===== src/rtl/lsu_pkg.sv =====
// Shared definitions for the load/store unit: funct3 codes, FSM states and byte-enable patterns.
package lsu_pkg;

  localparam int unsigned XLEN = 32;

  localparam logic [2:0] F3_B  = 3'b000;
  localparam logic [2:0] F3_H  = 3'b001;
  localparam logic [2:0] F3_W  = 3'b010;
  localparam logic [2:0] F3_BU = 3'b100;
  localparam logic [2:0] F3_HU = 3'b101;

  localparam logic [3:0] BE_BYTE = 4'b0001;
  localparam logic [3:0] BE_LO   = 4'b0011;
  localparam logic [3:0] BE_HI   = 4'b1100;
  localparam logic [3:0] BE_ALL  = 4'b1111;

  typedef enum logic [1:0] {
    S_IDLE = 2'd0,
    S_WAIT = 2'd1,
    S_RESP = 2'd2
  } state_t;

endpackage


===== src/rtl/lsu_align.sv =====
// Combinational lane logic: store replication, byte enables, load extraction/extension and access checks.
module lsu_align
  import lsu_pkg::*;
(
  input  logic            is_store,
  input  logic [2:0]      funct3,
  input  logic [1:0]      addr_lo,
  input  logic [XLEN-1:0] store_data,
  input  logic [2:0]      ld_funct3,
  input  logic [1:0]      ld_addr_lo,
  input  logic [XLEN-1:0] rdata,
  output logic [3:0]      be_c,
  output logic [XLEN-1:0] wdata_c,
  output logic            misaligned_c,
  output logic            illegal_c,
  output logic [XLEN-1:0] load_c
);

  logic       illegal_v;
  logic [7:0] lane_b;
  logic [15:0] lane_h;

  // An illegal code is reported as a fault, never as misaligned.
  always_comb begin : access_check
    illegal_v    = 1'b0;
    misaligned_c = 1'b0;
    if (is_store) illegal_v = !(funct3 inside {F3_B, F3_H, F3_W});
    else          illegal_v = !(funct3 inside {F3_B, F3_H, F3_W, F3_BU, F3_HU});
    if (!illegal_v) begin
      case (funct3)
        F3_H, F3_HU: misaligned_c = addr_lo[0];
        F3_W:        misaligned_c = (addr_lo != 2'b00);
        default:     misaligned_c = 1'b0;
      endcase
    end
    illegal_c = illegal_v;
  end

  always_comb begin : store_lanes
    be_c    = BE_ALL;
    wdata_c = store_data;
    if (is_store) begin
      case (funct3)
        F3_B: begin
          be_c    = BE_BYTE << addr_lo;
          wdata_c = {4{store_data[7:0]}};
        end
        F3_H: begin
          be_c    = addr_lo[1] ? BE_HI : BE_LO;
          wdata_c = {2{store_data[15:0]}};
        end
        default: ;
      endcase
    end
  end

  always_comb begin : load_lanes
    case (ld_addr_lo)
      2'd0:    lane_b = rdata[7:0];
      2'd1:    lane_b = rdata[15:8];
      2'd2:    lane_b = rdata[23:16];
      default: lane_b = rdata[31:24];
    endcase
    lane_h = ld_addr_lo[1] ? rdata[31:16] : rdata[15:0];
    case (ld_funct3)
      F3_B:    load_c = {{24{lane_b[7]}}, lane_b};
      F3_BU:   load_c = {24'd0, lane_b};
      F3_H:    load_c = {{16{lane_h[15]}}, lane_h};
      F3_HU:   load_c = {16'd0, lane_h};
      default: load_c = rdata;
    endcase
  end

endmodule


===== src/rtl/load_store_unit.sv =====
// Multi-cycle load/store unit bridging the execute stage to a req/ack data-memory bus.
module load_store_unit
  import lsu_pkg::*;
#(
  parameter int unsigned TIMEOUT = 16
) (
  input  logic            clk,
  input  logic            reset,
  input  logic            start,
  input  logic            is_store,
  input  logic [2:0]      funct3,
  input  logic [XLEN-1:0] addr,
  input  logic [XLEN-1:0] store_data,
  output logic            stall,
  output logic            done,
  output logic [XLEN-1:0] load_data,
  output logic            misaligned,
  output logic            fault,
  output logic            mem_req,
  output logic            mem_we,
  output logic [XLEN-1:0] mem_addr,
  output logic [3:0]      mem_be,
  output logic [XLEN-1:0] mem_wdata,
  input  logic            mem_ack,
  input  logic [XLEN-1:0] mem_rdata
);

  localparam int unsigned CNT_W = $clog2(TIMEOUT + 1);

  state_t            state_q, state_d;
  logic [CNT_W-1:0]  cnt_q, cnt_d;
  logic              is_store_q, is_store_d;
  logic [2:0]        funct3_q, funct3_d;
  logic [1:0]        lo_q, lo_d;
  logic              req_d, we_d, done_d, mis_d, fault_d;
  logic [XLEN-1:0]   addr_d, wdata_d, load_d;
  logic [3:0]        be_d;

  logic [3:0]        be_c;
  logic [XLEN-1:0]   wdata_c, load_c;
  logic              misaligned_c, illegal_c;

  lsu_align u_align (
    .is_store     (is_store),
    .funct3       (funct3),
    .addr_lo      (addr[1:0]),
    .store_data   (store_data),
    .ld_funct3    (funct3_q),
    .ld_addr_lo   (lo_q),
    .rdata        (mem_rdata),
    .be_c         (be_c),
    .wdata_c      (wdata_c),
    .misaligned_c (misaligned_c),
    .illegal_c    (illegal_c),
    .load_c       (load_c)
  );

  // Low in RESP so the core retires on the done cycle.
  assign stall = ((state_q == S_IDLE) && start) || (state_q == S_WAIT);

  always_comb begin : next_state
    state_d    = state_q;
    cnt_d      = cnt_q;
    is_store_d = is_store_q;
    funct3_d   = funct3_q;
    lo_d       = lo_q;
    req_d      = mem_req;
    we_d       = mem_we;
    addr_d     = mem_addr;
    be_d       = mem_be;
    wdata_d    = mem_wdata;
    load_d     = load_data;
    done_d     = 1'b0;
    mis_d      = 1'b0;
    fault_d    = 1'b0;
    case (state_q)
      S_IDLE: begin
        if (start) begin
          if (illegal_c) begin
            state_d = S_RESP;
            done_d  = 1'b1;
            fault_d = 1'b1;
          end else if (misaligned_c) begin
            state_d = S_RESP;
            done_d  = 1'b1;
            mis_d   = 1'b1;
          end else begin
            state_d    = S_WAIT;
            cnt_d      = '0;
            is_store_d = is_store;
            funct3_d   = funct3;
            lo_d       = addr[1:0];
            req_d      = 1'b1;
            we_d       = is_store;
            addr_d     = {addr[XLEN-1:2], 2'b00};
            be_d       = be_c;
            wdata_d    = is_store ? wdata_c : '0;
          end
        end
      end
      S_WAIT: begin
        // Ack takes priority over a coincident timeout.
        if (mem_ack) begin
          state_d = S_RESP;
          done_d  = 1'b1;
          req_d   = 1'b0;
          we_d    = 1'b0;
          if (!is_store_q) load_d = load_c;
        end else if (cnt_q == CNT_W'(TIMEOUT - 1)) begin
          state_d = S_RESP;
          done_d  = 1'b1;
          fault_d = 1'b1;
          req_d   = 1'b0;
          we_d    = 1'b0;
        end else begin
          cnt_d = cnt_q + CNT_W'(1);
        end
      end
      S_RESP:  state_d = S_IDLE;
      default: state_d = S_IDLE;
    endcase
  end

  always_ff @(posedge clk) begin : regs
    if (!reset) begin
      state_q    <= S_IDLE;
      cnt_q      <= '0;
      is_store_q <= 1'b0;
      funct3_q   <= '0;
      lo_q       <= '0;
      mem_req    <= 1'b0;
      mem_we     <= 1'b0;
      mem_addr   <= '0;
      mem_be     <= '0;
      mem_wdata  <= '0;
      load_data  <= '0;
      done       <= 1'b0;
      misaligned <= 1'b0;
      fault      <= 1'b0;
    end else begin
      state_q    <= state_d;
      cnt_q      <= cnt_d;
      is_store_q <= is_store_d;
      funct3_q   <= funct3_d;
      lo_q       <= lo_d;
      mem_req    <= req_d;
      mem_we     <= we_d;
      mem_addr   <= addr_d;
      mem_be     <= be_d;
      mem_wdata  <= wdata_d;
      load_data  <= load_d;
      done       <= done_d;
      misaligned <= mis_d;
      fault      <= fault_d;
    end
  end

endmodule


===== config.mk =====
export PLATFORM = asap7
export DESIGN_NAME = load_store_unit
export DESIGN_NICKNAME = d
export VERILOG_FILES = /design/src/rtl/lsu_pkg.sv /design/src/rtl/lsu_align.sv /design/src/rtl/load_store_unit.sv
export SDC_FILE = /design/constraint.sdc
export NUM_CORES = 1
export LEC_CHECK = 0
export BUFFER_PORTS_ARGS = -buffer_cell BUFx2_ASAP7_75t_R
export CELL_PAD_IN_SITES_DETAIL_PLACEMENT = 0
export CELL_PAD_IN_SITES_GLOBAL_PLACEMENT = 2
export CORE_MARGIN = 2.5
export CORE_UTILIZATION = 27
export CORNER = BC
export CTS_BUF_LIST = BUFx8_ASAP7_75t_R
export DETAILED_ROUTE_END_ITERATION = 8
export GPL_ROUTABILITY_DRIVEN = 0
export PLACE_DENSITY = 0.82
export REMOVE_ABC_BUFFERS = 1
export SLEW_MARGIN = 20
export SYNTH_ARGS = -nofsm -noshare
export SYNTH_HDL_FRONTEND = slang
export SYNTH_SLANG_ARGS = --single-unit

===== constraint.sdc =====
# times in ps, capacitances in fF
create_clock -name clk -period 240 [get_ports clk]
set_input_delay 24 -clock clk [delete_from_list [all_inputs] [get_ports clk]]
set_output_delay 24 -clock clk [all_outputs]
set_load 2 [all_outputs]

==> summary.md <==
| Metric | Value |
|---|---|
| Average size of a mapped cell | `0.119 um^2` |
| Number of setup buffers added after CTS | `0` |
| Final antenna diode count | `0` |
| Crit Path Class | `register to register` |
| Post-route worst hold slack | `2.12 ps` |
| Worst hold path stage count | `2` |
| Post-layout net count | `1015` |
| Worst endpoint required time | `286 ps` |
| Actual transition at the worst max-transition pin | `99.6 ps` |
| Cell area after synthesis | `85.2 um^2` |
| Global Route Usage Sum | `0.0606` |
| WHS Endpoint | `mem_we$_SDFFE_PN0P_` |
| Number of core rows | `65` |
| Crit path time final | `193 ps` |
| Number of standard cells in the layout, taps in and fillers out | `1054` |
| Cell Area, Placed | `102 um^2` |
| IO Port Bufs | `207` |
| Routed WL per cell | `2.54 um` |
| Sequential cell area | `33.8 um^2` |
| Worst reg2reg path depth | `6` |
| Most used cells in the layout excluding fill and tap cells | `209 x BUFx2_ASAP7_75t_R, 123 x INVx1_ASAP7_75t_R, 116 x DFFHQNx1_ASAP7_75t_R, 91 x OA211x2_ASAP7_75t_R, 87 x AND2x2_ASAP7_75t_R` |
| Effective utilization at floorplan | `0.274` |
| Fill count | `1593` |
| Die width | `22.8 um` |
| Via count of the first global-routing pass | `6465` |
| Cell Pwr Density | `17900 nW/um^2` |
| Via count of the routed design | `6871` |
| Max Clock Freq | `5.17 GHz` |
| Finished Cell Area | `107 um^2` |
| Initial detailed-routing violation count | `155` |
| Fraction of the yosys area taken by sequential cells | `0.397` |
| Post-route clock skew | `2.75 ps` |
| Die Area | `518 um^2` |
| Worst endpoint data arrival time | `239 ps` |
| Max-slew violation count | `0` |
| Area Growth Syn to Fin | `25.1%` |
| Wirelength, routed | `2670 um` |
| Worst-path clk slew | `12 ps` |
| Post-detailed-route count of antenna-violating nets | `0` |
| Sum of overflow across all layers after global routing | `0` |
| Number of synthesis warnings | `1` |
| Source-to-sink clock delay at the later pin of the worst-skew pair | `47 ps` |
| IR Drop Worst-Case VDD | `0.00444 V` |
| Synthesized flop and latch total | `116` |
| Most common library cell in the layout ignoring fill and taps | `BUFx2_ASAP7_75t_R` |
| Final setup violation count | `0` |
| Ys async rst share | `0` |
| Hold Crit Class | `input pin to register` |
| Post-synthesis cell count | `715` |
| Standby leakage power | `70.9 nW` |
| Element type at the critical path end | `register` |
| Worst reg2reg startpoint | `lo_q[1]$_SDFFE_PN0P_` |
| Number of distinct library cell variants in the gate-level netlist after synthesis | `28` |
| Unrepaired setup endpoints after global routing | `false` |
| TritonCTS Sinks | `116` |
| Post-detailed-route DRC marker count | `0` |
| Run status | `completed` |
| Hold Path Origin | `is_store` |
| Max Fanout on Critical Path | `15` |
| CTS tree | `built` |
| Proportion of layout cells with a drive suffix above 1 | `0.541` |
| Wire length of the first global-routing pass | `3850 um` |
| Core region area | `311 um^2` |
| Detailed placer's ending HPWL | `2050 um` |
| Max capacitance violation total | `0` |
| Post-placement cell count | `1020` |
| Capturing point of the worst reg2reg path | `load_data[5]$_SDFFE_PN0P_` |
| Total power draw | `1.91 mW` |
| Final clock period utilization by the worst path | `0.805` |
| Startpoint types | `register` |
| First-pass iteration count of the detailed router | `4` |
| Die Y | `22.8 um` |
| Maximum number of pins on one net before global-route repair | `48` |
| IO Count | `210` |
| Most instantiated flip-flop cell in the synthesis netlist | `DFFHQNx1_ASAP7_75t_R` |
| Setup slack of the worst register-to-register path | `47 ps` |
| Buffer type at the clock tree root | `BUFx8_ASAP7_75t_R` |
| Final hold violation count | `0` |
| Clock buffer count from CTS | `17` |
| Number of levels the H-tree was split into | `4` |
| Headroom to the max-slew limit | `0.689` |
| Multi-input gate area in the final layout | `42.0 um^2` |
| Clk buf depth | `2` |
| Via density | `6.52` |
## metal layers
metal / track usage / vias to the layer above / routed length (um)
M7: 0 / - / 0
M6: 0 / 0 / 0
M5: 0.0304 / 0 / 231
M4: 0.0426 / 159 / 361
M3: 0.109 / 418 / 1120
M2: 0.117 / 3514 / 957
M1: - / 2780 / -
## flip-flops by register name, indices dropped and copies added, names as in the netlist, 2 cells and up
| name | cells |
|---|---|
| cnt_q | 5 |
| state_q | 2 |
| mem_be | 4 |
| funct3_q | 3 |
| lo_q | 2 |
| mem_addr | 30 |
| load_data | 32 |
| mem_wdata | 32 |
## cell type report
cell class	instances	area share
repair buffers	227	0.160
flip-flops and latches	116	0.318
clock inverters	12	0.00917
inverters	122	0.0501
tie cells	2	0.000821
clock buffers	20	0.0328
multi-input cells	425	0.394
well taps	130	0.0356
## synth_stat cells, types with 2 or more instances
cell,n,area [um^2]
DFFHQNx1_ASAP7_75t_R,116,33.8
AO32x1_ASAP7_75t_R,14,1.63
AND3x1_ASAP7_75t_R,15,1.31
OR2x2_ASAP7_75t_R,40,3.50
BUFx6f_ASAP7_75t_R,3,0.437
BUFx3_ASAP7_75t_R,5,0.437
AO22x1_ASAP7_75t_R,16,2.10
AND2x2_ASAP7_75t_R,87,7.61
NOR2x1_ASAP7_75t_R,3,0.262
AND4x1_ASAP7_75t_R,2,0.204
AO221x1_ASAP7_75t_R,4,0.583
AO21x1_ASAP7_75t_R,75,6.56
OR4x1_ASAP7_75t_R,2,0.204
OA21x2_ASAP7_75t_R,22,2.25
INVx1_ASAP7_75t_R,122,5.34
AO21x2_ASAP7_75t_R,2,0.204
OR3x1_ASAP7_75t_R,6,0.525
BUFx2_ASAP7_75t_R,43,3.13
NAND2x1_ASAP7_75t_R,38,3.32
OA211x2_ASAP7_75t_R,91,10.6
AOI21x1_ASAP7_75t_R,2,0.233
## kinds of logic after synthesis
group / Yosys count / synth area share
compound gates: 229 / 0.289
buf+inv: 173 / 0.110
flops: 116 / 0.397
other cells: 1 / 0.000514
simple gates: 196 / 0.204
## worst max-delay path by stage
stage | start | end | slack, ps | cells past startpoint
6_report | lo_q[1]$_SDFFE_PN0P_ | load_data[5]$_SDFFE_PN0P_ | 47 | 6
5_1_grt | lo_q[1]$_SDFFE_PN0P_ | load_data[5]$_SDFFE_PN0P_ | 42 | 6
4_1_cts | lo_q[1]$_SDFFE_PN0P_ | load_data[5]$_SDFFE_PN0P_ | 47 | 6
3_5_place_dp | funct3[2] | mem_be[0]$_SDFFE_PN0P_ | 37 | 6
3_3_place_gp | funct3[2] | mem_be[1]$_SDFFE_PN0P_ | 38 | 6
2_1_floorplan | state_q[1]$_SDFFE_PN0P_ | load_data[30]$_SDFFE_PN0P_ | -42 | 4
## power by group
group	switching (mW)	leakage [nW]	internal, mW
combinational	0.175	48.2	0.193
clock	0.330	3.75	0.401
sequential	0.0178	19.0	0.790
## through the flow
step                      setup TNS [ps]  setup WS (ps)  utilization
after floorplan                    -1800          -42.4            -
after global placement                 0           38.1        0.328
after detailed placement               0           36.5        0.328
after CTS                              0           46.5        0.342
after global routing                   0           42.5        0.343
final                                  0           46.7        0.343
## critical path: stages, from the launching register on
cell,delay (ps)
DFFHQNx1_ASAP7_75t_R,56
INVx1_ASAP7_75t_R,19
BUFx3_ASAP7_75t_R,26
OR5x1_ASAP7_75t_R,34
OA21x2_ASAP7_75t_R,13
AO32x1_ASAP7_75t_R,21
OA211x2_ASAP7_75t_R,22
## timing repair
action	CTS	global route
hold buffers	1	1
endpoints found under the setup margin	0	0
gates resized for setup	0	0
endpoints found under the hold margin	1	1
(Power assumes the default switching activity.)
